## src/rtl/ahb_pkg.sv

```systemverilog
// Shared encodings for the AHB-Lite decoder: transfer types, data-phase select codes
// and default-slave states.
package ahb_pkg;

  localparam int REGION_W = 4;

  localparam logic [1:0] HTRANS_IDLE   = 2'b00;
  localparam logic [1:0] HTRANS_BUSY   = 2'b01;
  localparam logic [1:0] HTRANS_NONSEQ = 2'b10;
  localparam logic [1:0] HTRANS_SEQ    = 2'b11;

  localparam logic [2:0] SEL_S1   = 3'b000;
  localparam logic [2:0] SEL_S2   = 3'b001;
  localparam logic [2:0] SEL_S3   = 3'b010;
  localparam logic [2:0] SEL_NONE = 3'b011;

  localparam logic [1:0] DS_IDLE = 2'b00;
  localparam logic [1:0] DS_ERR1 = 2'b01;
  localparam logic [1:0] DS_ERR2 = 2'b10;

  // One-hot address-phase decode to data-phase select code; no match -> SEL_NONE.
  function automatic logic [2:0] encode_sel(input logic s1, input logic s2, input logic s3);
    if (s1)      return SEL_S1;
    else if (s2) return SEL_S2;
    else if (s3) return SEL_S3;
    else         return SEL_NONE;
  endfunction

endpackage

```

## src/rtl/ahb_default_slave.sv

```systemverilog
// Built-in default slave: answers an accepted unmapped NONSEQ/SEQ with a two-cycle
// ERROR response (wait + error, then ready + error).
module ahb_default_slave
  import ahb_pkg::*;
(
  input  logic hclk,
  input  logic hresetn,
  input  logic hready,
  input  logic start_err,
  output logic ds_hready,
  output logic ds_hresp
);

  logic [1:0] state_q;
  logic [1:0] state_d;

  always_comb begin
    state_d = state_q;
    case (state_q)
      DS_IDLE: if (hready && start_err) state_d = DS_ERR1;
      DS_ERR1: state_d = DS_ERR2;
      DS_ERR2: begin
        // A new unmapped transfer accepted here chains straight into another error.
        if (hready) state_d = start_err ? DS_ERR1 : DS_IDLE;
      end
      default: state_d = DS_IDLE;
    endcase
  end

  always_ff @(posedge hclk or negedge hresetn) begin
    if (!hresetn) state_q <= DS_IDLE;
    else          state_q <= state_d;
  end

  always_comb begin
    ds_hready = 1'b1;
    ds_hresp  = 1'b0;
    case (state_q)
      DS_ERR1: begin ds_hready = 1'b0; ds_hresp = 1'b1; end
      DS_ERR2: begin ds_hready = 1'b1; ds_hresp = 1'b1; end
      default: begin ds_hready = 1'b1; ds_hresp = 1'b0; end
    endcase
  end

endmodule

```

## src/rtl/ahb_decoder_ctrl.sv

```systemverilog
// AHB-Lite address decoder and data-phase controller: address decode, registered
// read-mux select, and merge of slave ready/response with the default slave.
module ahb_decoder_ctrl
  import ahb_pkg::*;
#(
  parameter logic [REGION_W-1:0] S1_REGION = 4'h0,
  parameter logic [REGION_W-1:0] S2_REGION = 4'h1,
  parameter logic [REGION_W-1:0] S3_REGION = 4'h2
) (
  input  logic        hclk,
  input  logic        hresetn,
  input  logic [31:0] haddr,
  input  logic [1:0]  htrans,
  input  logic        hreadyout1,
  input  logic        hresp1,
  input  logic        hreadyout2,
  input  logic        hresp2,
  input  logic        hreadyout3,
  input  logic        hresp3,
  output logic        hsel1,
  output logic        hsel2,
  output logic        hsel3,
  output logic [2:0]  sel,
  output logic        hready,
  output logic        hresp
);

  logic [REGION_W-1:0] region;
  logic                unmapped;
  logic                start_err;
  logic [2:0]          sel_q;
  logic [2:0]          sel_d;
  logic                ds_hready;
  logic                ds_hresp;
  logic                unused_ok;

  assign region   = haddr[31:32-REGION_W];
  assign hsel1    = (region == S1_REGION);
  assign hsel2    = (region == S2_REGION);
  assign hsel3    = (region == S3_REGION);
  assign unmapped = ~(hsel1 | hsel2 | hsel3);

  // Only NONSEQ/SEQ (htrans[1] set) to an unmapped region earns an ERROR.
  assign start_err = unmapped & htrans[1];
  assign unused_ok = ^{haddr[31-REGION_W:0], htrans[0]};

  always_comb begin
    sel_d = sel_q;
    if (hready) sel_d = encode_sel(hsel1, hsel2, hsel3);
  end

  always_ff @(posedge hclk or negedge hresetn) begin
    if (!hresetn) sel_q <= SEL_NONE;
    else          sel_q <= sel_d;
  end

  assign sel = sel_q;

  ahb_default_slave u_default_slave (
    .hclk      (hclk),
    .hresetn   (hresetn),
    .hready    (hready),
    .start_err (start_err),
    .ds_hready (ds_hready),
    .ds_hresp  (ds_hresp)
  );

  // Illegal 1xx codes fall through to the default slave, same as SEL_NONE.
  always_comb begin
    hready = ds_hready;
    hresp  = ds_hresp;
    case (sel_q)
      SEL_S1:  begin hready = hreadyout1; hresp = hresp1; end
      SEL_S2:  begin hready = hreadyout2; hresp = hresp2; end
      SEL_S3:  begin hready = hreadyout3; hresp = hresp3; end
      default: begin hready = ds_hready;  hresp = ds_hresp; end
    endcase
  end

endmodule

```

## config.mk

```make
export PLATFORM = ihp-sg13g2
export DESIGN_NAME = ahb_decoder_ctrl
export DESIGN_NICKNAME = d
export VERILOG_FILES = /design/src/rtl/ahb_pkg.sv /design/src/rtl/ahb_default_slave.sv /design/src/rtl/ahb_decoder_ctrl.sv
export SDC_FILE = /design/constraint.sdc
export NUM_CORES = 1
export LEC_CHECK = 0
export BUFFER_PORTS_ARGS = -buffer_cell sg13g2_buf_2
export CORE_AREA = 20 20 83 86
export CTS_BUF_LIST = sg13g2_buf_8
export DETAILED_ROUTE_END_ITERATION = 6
export DIE_AREA = 0 0 103 106
export SLEW_MARGIN = 15
export SYNTH_ARGS = -nofsm -noshare
export SYNTH_HDL_FRONTEND = slang
export SYNTH_SLANG_ARGS = --single-unit
```

## constraint.sdc

```tcl
create_clock -name hclk -period 0.8 [get_ports hclk]
set_input_delay 0.16 -clock hclk [delete_from_list [all_inputs] [get_ports hclk]]
set_output_delay 0.16 -clock hclk [all_outputs]
set_load 0.005 [all_outputs]
```

==> results of run 1 <==
==> registers in the layout, summed over array words and instances (netlist names) <==
signal / count
u_default_slave.state_q: 2
sel: 2
==> metrics by stage <==
stage,setup TNS (ps),power [mW]
after floorplan,0,0.633
after global placement,0,0.810
after detailed placement,-15.1,0.822
after CTS,-200,1.25
after global routing,-730,1.34
final,-338,1.26
==> placed cells by master (no fill, tap or decap), drive strengths merged <==
cell type / Yosys / layout
buf: 1 / 38
inv: 4 / 4
and2: 4 / 4
o21ai: 4 / 4
dfrbpq: 4 / 4
nand2b: 3 / 3
mux4: 2 / 2
nor3: 2 / 2
nand2: 2 / 2
nor2: 1 / 1
a21oi: 1 / 1
a22oi: 1 / 1
nor4: 1 / 1
tielo: 1 / 1
==> critical path, stage by stage (launching register included) <==
cell and delay [ps]:
dfrbpq_2 180, buf_1 80, nand2b_2 70, mux4_1 210
buf_2 80
==> kinds of logic after synthesis <==
| family | Yosys count | synth area share |
|---|---|---|
| other | 1 | 0.0150 |
| multiplexers | 2 | 0.157 |
| AND/OR/NAND/NOR | 13 | 0.247 |
| AO/OA/AOI/OAI | 6 | 0.116 |
| flip-flops | 4 | 0.405 |
| buffers and inverters | 5 | 0.0599 |
==> where the power goes <==
part,internal [mW],switching (mW)
Sequential,0.376,0.0272
Combinational,0.303,0.204
Clock,0.274,0.0733
==> path summary, 6_finish.rpt <==
kind | slack, ps | to | start | cells after the start
max | -100 | hready | u_default_slave.state_q[0]$_DFFE_PN0P_ | 4
min | 240 | u_default_slave.state_q[1]$_DFFE_PN0P_ | hresetn | 1
max in group asynchronous | 540 | u_default_slave.state_q[0]$_DFFE_PN0P_ | hresetn | 1
max reg2reg | -50 | u_default_slave.state_q[1]$_DFFE_PN0P_ | u_default_slave.state_q[0]$_DFFE_PN0P_ | 5
min in group hclk | 270 | u_default_slave.state_q[0]$_DFFE_PN0P_ | htrans[1] | 4
min reg2reg | 400 | u_default_slave.state_q[0]$_DFFE_PN0P_ | u_default_slave.state_q[0]$_DFFE_PN0P_ | 3
==> layout make-up <==
type / count / area, um2 / area share
Inverter: 4 / 21.8 / 0.0254
Tie cell: 1 / 7.26 / 0.00846
Multi-Input combinational cell: 21 / 269 / 0.313
Sequential cell: 4 / 198 / 0.230
Timing Repair Buffer: 35 / 292 / 0.340
Clock buffer: 3 / 70.8 / 0.0825
==> timing repair <==
item,in CTS,in global routing
setup endpoints to repair,3,7
resized for setup,3,3
pin swaps,0,1
cloned,0,0
setup buffers,7,1
==> metal layers <==
| metal | vias up | routed length (um) |
|---|---|---|
| Metal2 | 129 | 872 |
| Metal1 | 184 | - |
| Metal5 | - | 0 |
| Metal3 | 0 | 778 |
| Metal4 | 0 | 0 |
==> impl_metrics.json, run 1 <==
{
  "status": "complete, but fails checks",
  "violations": "negative setup slack",
  "portBuffers": 19,
  "totalWireLength_um": 1650,
  "clk_pin_slew_ps": 20,
  "post-route-period-util": 1.12,
  "synth_area_um2": 484,
  "p_per_area_nw_per_um2": 1470,
  "die_x_um": 103,
  "ys_types": 15,
  "fin_util": 0.227,
  "final_period_minus_worst_setup_slack_ps": 897,
  "clk_path_buf_depth": 2,
  "cp-end-kind": "output port",
  "drc_errors": 0,
  "stdcell_count": 68,
  "fin_nets": 112,
  "finalHoldWorstSlack_ps": 242,
  "drive_above_1_share": 0.426,
  "cts_hold_buf": 0,
  "dieArea_um2": 10900,
  "synth-seq-area-share": 0.405,
  "drv_fanout": 0,
  "grt_pass1_wl_um": 2440,
  "overflow": 0,
  "leakage_nw": 184,
  "root_buffer": "buf_8",
  "num_rows": 16,
  "finalMaxSlewViolations": 0,
  "rsz0062_at_grt": "yes",
  "skew_ps": 0.228,
  "synthCells": 31,
  "synth_common_cells": "and2_1 (4), dfrbpq_1 (4), inv_1 (4), o21ai_1 (4)",
  "ir_worst_vdd_v": 0.00567,
  "grt_max_degree": 5,
  "via_count": 313,
  "synthTopCellsByArea": "dfrbpq_1 (40%), mux4_1 (16%), and2_1 (7.5%)",
  "syn_nets": 73,
  "final-hold-violation-count": 0,
  "path_max_fanout": 3,
  "yosys_warnings": 1,
  "required_ps": 640,
  "n_antenna_cell": 0,
  "synth_top_area_share": 0.405,
  "drt_iter0_drc": 13,
  "viasPerCell": 4.60,
  "ys_ff_latch": 4,
  "ioPinCount": 50,
  "max_slew_margin": 0.950,
  "use_metal3": 0.0369,
  "dp.cells": 58,
  "hp-class": "in -> async",
  "core_area_um2": 3770,
  "first_pass_iters": 2,
  "cts.htree.levels": 1,
  "grt_pass1_vias": 358,
  "antenna_found_initial": 0,
  "busiest_layer": "Metal2",
  "detail-route-antenna-nets": 0,
  "arrival_ps": 740,
  "setup_ws_ps": -96.9,
  "fillCellCount": 284,
  "fp.dieH_um": 106,
  "path_class": "reg -> out",
  "cap_violations": 0,
  "grt.total_usage": 0.0231,
  "start_kind": "flop",
  "cts_inserted_buffers": 3,
  "routedWlPerCell_um": 24.3,
  "fmax_mhz": 1110,
  "clk_latency_ps": 120,
  "stdcell_area_um2": 858,
  "gr-usage-metal2": 0.0589,
  "area_growth_pct": 77.2,
  "syn_avg_cell_area_um2": 15.6,
  "cts_num_sinks": 4,
  "tightest_slew_ps": 126,
  "yosys.area.top_type": "dfrbpq_1",
  "place_ws_ps": -15.1,
  "setup_viol": 6,
  "grtUsagemetal4": 0,
  "globalplace.congestion": 0.537,
  "nWellTaps": 0,
  "synth_ff_type": "dfrbpq_1",
  "initial_utilization": 0.128,
  "hpwl_um": 1350,
  "tritoncts": "built",
  "postPlaceCellArea_um2": 715
}
No activity file was read; power rests on OpenSTA's default activity.
==> run 2, diff against run 1 <==
- clock period: 0.8 -> 0.85 ns (I/O delays scaled with it)
==> run 2 against run 1 <==
  * Worst hold slack improved by 8.8 ps
  * Highest routed layer unchanged
  * The run still ends with negative setup slack unresolved
  * Worst setup slack improved by 68 ps
  * Sequential share of layout area rose by 0.65 points
  * Wire length fell by 8.5%
  * Largest cell class unchanged
  * Utilization fell by 0.63 points
  * Cell count fell by 4.4%
==> impl_metrics.json, run 2 (synthesis results as in run 1) <==
{
  "portBuffers": 19,
  "max_slew_margin": 0.947,
  "routedWlPerCell_um": 23.2,
  "status": "complete, but fails checks",
  "fmax_mhz": 1140,
  "cap_violations": 0,
  "worst-r2r-cell-count": 7,
  "startpoint": "u_default_slave.state_q[1]$_DFFE_PN0P_",
  "cts.htree.levels": 1,
  "tritoncts": "built",
  "drt_iter0_drc": 3,
  "arrival_ps": 710,
  "endpoint": "hready",
  "final_cell_mix": "buf_2 (21), buf_1 (11), and2_1 (4), o21ai_1 (4)",
  "num_rows": 16,
  "grt_pass1_vias": 346,
  "hpwl_um": 1280,
  "ir_worst_vdd_v": 0.00322,
  "max_stage_delay_ps": 210,
  "fin_nets": 109,
  "grtUsagemetal4": 0,
  "root_buffer": "buf_8",
  "clk_path_buf_depth": 2,
  "die_x_um": 103,
  "start_kind": "flop",
  "first_pass_iters": 2,
  "grt.total_usage": 0.0206,
  "worst-r2r-setup-slack_ps": 20,
  "drive_above_1_share": 0.462,
  "totalWireLength_um": 1510,
  "setup_viol": 2,
  "clk_pin_slew_ps": 20,
  "dieArea_um2": 10900,
  "required_ps": 680,
  "initial_utilization": 0.128,
  "busiest_layer": "Metal2",
  "fin_util": 0.221,
  "nWellTaps": 0,
  "ioPinCount": 50,
  "final-hold-violation-count": 0,
  "tightest_slew_ps": 133,
  "layout_commonest_cell": "buf_2",
  "violations": "negative setup slack",
  "path_class": "reg -> out",
  "p_per_area_nw_per_um2": 1390,
  "reg2reg_from": "u_default_slave.state_q[0]$_DFFE_PN0P_",
  "n_antenna_cell": 0,
  "use_metal3": 0.0372,
  "post-route-period-util": 1.03,
  "fp.dieH_um": 106,
  "place_ws_ps": 40.7,
  "detail-route-antenna-nets": 0,
  "final_period_minus_worst_setup_slack_ps": 879,
  "cp-end-kind": "output port",
  "stdcell_count": 65,
  "globalplace.congestion": 0.535,
  "cts_num_sinks": 4,
  "area_growth_pct": 72.3,
  "cts_inserted_buffers": 3,
  "core_area_um2": 3770,
  "finalMaxSlewViolations": 0,
  "antenna_found_initial": 0,
  "dp.cells": 54,
  "setup_ws_ps": -29.0,
  "cp_slowest_cell": "mux4_1",
  "finalHoldWorstSlack_ps": 250,
  "path_max_fanout": 3,
  "drv_fanout": 0,
  "viasPerCell": 4.60,
  "via_count": 299,
  "overflow": 0,
  "hp-class": "in -> async",
  "grt_max_degree": 5,
  "grt_pass1_wl_um": 2220,
  "timing.critical_path.cells": "nand2b_2 -> mux4_1 -> buf_2",
  "gr-usage-metal2": 0.0464,
  "clk_latency_ps": 120,
  "skew_ps": 0.480,
  "rsz0062_at_grt": "yes",
  "r2r_end": "u_default_slave.state_q[1]$_DFFE_PN0P_",
  "leakage_nw": 185,
  "drc_errors": 0
}
[run 2: changes by cell type in the layout (fill, tap and decap cells not counted), sizes merged]
cell,before,now
buf,38,35
[run 2: stage by stage]
step                total power [mW]  cell area, um2  TNS [ps]
floorplan                      0.596             484         0
global placement               0.741             686         0
detailed placement             0.750             686         0
CTS                             1.16             827     -62.1
global route                    1.23             835      -198
finish                          1.16             835     -53.0
[run 2: timing repair]
action | 4_1_cts | 5_1_grt
hold buffers | 0 | 0
pin swaps | 0 | 2
cloned | 0 | 0
setup endpoints to repair | 2 | 5
setup buffers | 9 | 0
resized for setup | 3 | 4
[run 2: area by class of cell]
cell class,count,area (um2)
Fill cell,279,2940
Clock buffer,3,70.8
Multi-Input combinational cell,21,263
Timing Repair Buffer,32,270
Tie cell,1,7.26
Sequential cell,4,198
Inverter,4,25.4
[run 2: power by group]
part	internal [mW]	total [mW]	switching [mW]
Combinational	0.274	0.454	0.180
Clock	0.258	0.321	0.0633
Sequential	0.354	0.382	0.0281
Total	0.886	1.16	0.272
[run 2: per-layer routing]
layer	part of all wire	vias to the layer above	wire length, um
Metal3	0.50	0	752
Metal5	0	-	0
Metal2	0.50	119	758
Metal4	0	0	0
Metal1	-	180	-
[run 2: how the worst min path moves through the flow]
| stage | to | slack, ps | cells past startpoint |
|---|---|---|---|
| 6_report | u_default_slave.state_q[0]$_DFFE_PN0P_ | 250 | 1 |
| 5_1_grt | u_default_slave.state_q[0]$_DFFE_PN0P_ | 260 | 1 |
| 4_1_cts | u_default_slave.state_q[0]$_DFFE_PN0P_ | 250 | 1 |
| 3_5_place_dp | u_default_slave.state_q[1]$_DFFE_PN0P_ | 310 | 2 |
| 3_3_place_gp | u_default_slave.state_q[1]$_DFFE_PN0P_ | 300 | 2 |
| 2_1_floorplan | sel[0]$_DFFE_PN1P_ | 270 | 0 |
[run 2: worst max-delay path: cells and delay by family (launching register included)]
kind	cells	cell delay, ps
mux	1	210
flops	1	170
simple gates	1	120
buf+inv	1	90
==> run 3, diff against run 2 <==
- ABC_CLOCK_PERIOD_IN_PS: default -> 850
- CELL_PAD_IN_SITES_DETAIL_PLACEMENT: default -> 2
- CELL_PAD_IN_SITES_GLOBAL_PLACEMENT: default -> 2
- PLACE_DENSITY_LB_ADDON: default -> 0.1
==> run 3 against run 2 <==
  * The flow still finishes with violations (negative setup slack)
  * Sequential share of layout area fell by 0.14 points
  * Design area increased by 1.5%
  * Worst setup slack worse by 36 ps
  * Power up 1.6%
  * Register-to-register slack lost 60 ps
  * Via count rose by 12%
  * First-iteration DRC count up 67%
  * Sequential cell count did not move
  * Worst hold slack better by 8.3 ps
  * Fmax decreased by 3.9%
  * Critical endpoint unchanged
==> impl_metrics.json, run 3 (synthesis results as in run 1) <==
{
  "tritoncts": "built",
  "cts.htree.levels": 1,
  "required_ps": 680,
  "finalMaxSlewViolations": 0,
  "n_antenna_cell": 0,
  "hp-class": "in -> async",
  "cap_violations": 0,
  "via_count": 334,
  "fin_util": 0.225,
  "clk_pin_slew_ps": 20,
  "core_area_um2": 3770,
  "rsz0062_at_grt": "yes",
  "path_class": "reg -> out",
  "final-hold-violation-count": 0,
  "skew_ps": 0.649,
  "final_cell_mix": "buf_2 (20), buf_1 (14), inv_1 (4), and2_1 (4), o21ai_1 (4)",
  "ioPinCount": 50,
  "fp.dieH_um": 106,
  "clk_path_buf_depth": 2,
  "violations": "negative setup slack",
  "fmax_mhz": 1090,
  "clk_latency_ps": 120,
  "place_ws_ps": 2.85,
  "portBuffers": 19,
  "grt.total_usage": 0.0228,
  "grt_max_degree": 5,
  "initial_utilization": 0.128,
  "leakage_nw": 185,
  "status": "complete, but fails checks",
  "num_rows": 16,
  "setup_ws_ps": -64.6,
  "max_slew_margin": 0.953,
  "hpwl_um": 1430,
  "drive_above_1_share": 0.418,
  "cp-end-kind": "output port",
  "cts_num_sinks": 4,
  "final_period_minus_worst_setup_slack_ps": 915,
  "nWellTaps": 0,
  "p_per_area_nw_per_um2": 1390,
  "area_growth_pct": 74.9,
  "fin_tns_setup_ps": -157,
  "post-route-period-util": 1.08,
  "dieArea_um2": 10900,
  "layout_commonest_cell": "buf_2",
  "overflow": 0,
  "fin_nets": 111,
  "grt_pass1_wl_um": 2540,
  "drv_fanout": 0,
  "drt_iter0_drc": 5,
  "die_x_um": 103,
  "path_max_fanout": 3,
  "grt_pass1_vias": 393,
  "setup_viol": 4,
  "cts_inserted_buffers": 3,
  "viasPerCell": 4.99,
  "drc_errors": 0,
  "antenna_found_initial": 0,
  "totalWireLength_um": 1730,
  "ir_worst_vdd_v": 0.00430,
  "routedWlPerCell_um": 25.9,
  "finalHoldWorstSlack_ps": 259,
  "globalplace.congestion": 0.513,
  "root_buffer": "buf_8",
  "arrival_ps": 740,
  "start_kind": "flop",
  "first_pass_iters": 4,
  "tightest_slew_ps": 119,
  "detail-route-antenna-nets": 0
}
==> run 3: changes by cell type in the layout (fill, tap and decap cells not counted), sizes merged <==
cell	change
buf	+2
==> run 3: where the power goes <==
group	internal, mW	switching (mW)
clock	0.258	0.0655
sequential	0.358	0.0282
combinational	0.275	0.191
total	0.891	0.285
==> run 3: through the flow <==
| step | total power, mW | instance area [um2] | cells |
|---|---|---|---|
| finish | 1.18 | 847 | 67 |
| global route | 1.24 | 847 | 67 |
| CTS | 1.17 | 833 | 67 |
| detailed placement | 0.762 | 693 | 55 |
| global placement | 0.756 | 693 | 55 |
| floorplan | 0.596 | 484 | 31 |
==> run 3: what timing repair did <==
action / 4_1_cts / 5_1_grt
hold buffers: 0 / 0
setup buffers: 9 / 1
setup endpoints to repair: 2 / 7
resized for setup: 2 / 3
pin swaps: 0 / 1
gates cloned: 0 / 0
==> run 3: layer usage <==
metal   track usage  up-vias  wire (um)
Metal5            0        -          0
Metal4            0        0          3
Metal3       0.0369        2        747
Metal2       0.0575      147        982
Metal1            -      185          -
==> run 3: final timing paths <==
kind	start	to	slack [ps]	cells past startpoint
worst max-delay path	u_default_slave.state_q[0]$_DFFE_PN0P_	hready	-60	4
worst min-delay path	hresetn	u_default_slave.state_q[0]$_DFFE_PN0P_	260	1
worst max register to register	u_default_slave.state_q[0]$_DFFE_PN0P_	u_default_slave.state_q[1]$_DFFE_PN0P_	-40	5
worst min register to register	u_default_slave.state_q[0]$_DFFE_PN0P_	u_default_slave.state_q[0]$_DFFE_PN0P_	390	3
max in group asynchronous	hresetn	sel[1]$_DFFE_PN1P_	570	1
min in group hclk	htrans[1]	u_default_slave.state_q[0]$_DFFE_PN0P_	280	4
==> run 3: worst max-delay path, stage by stage, from the launching register on <==
cell and delay (ps):
dfrbpq_2 180, buf_1 70, nand2b_2 60, mux4_1 220, buf_2 90
==> run 3: area by class of cell <==
| cell class | instances | area, um2 |
|---|---|---|
| fillers | 291 | 2930 |
| clock buffers | 3 | 70.8 |
| inverters | 4 | 21.8 |
| multi-input cells | 21 | 265 |
| tie cells | 1 | 7.26 |
| flip-flops and latches | 4 | 200 |
| repair buffers | 34 | 283 |
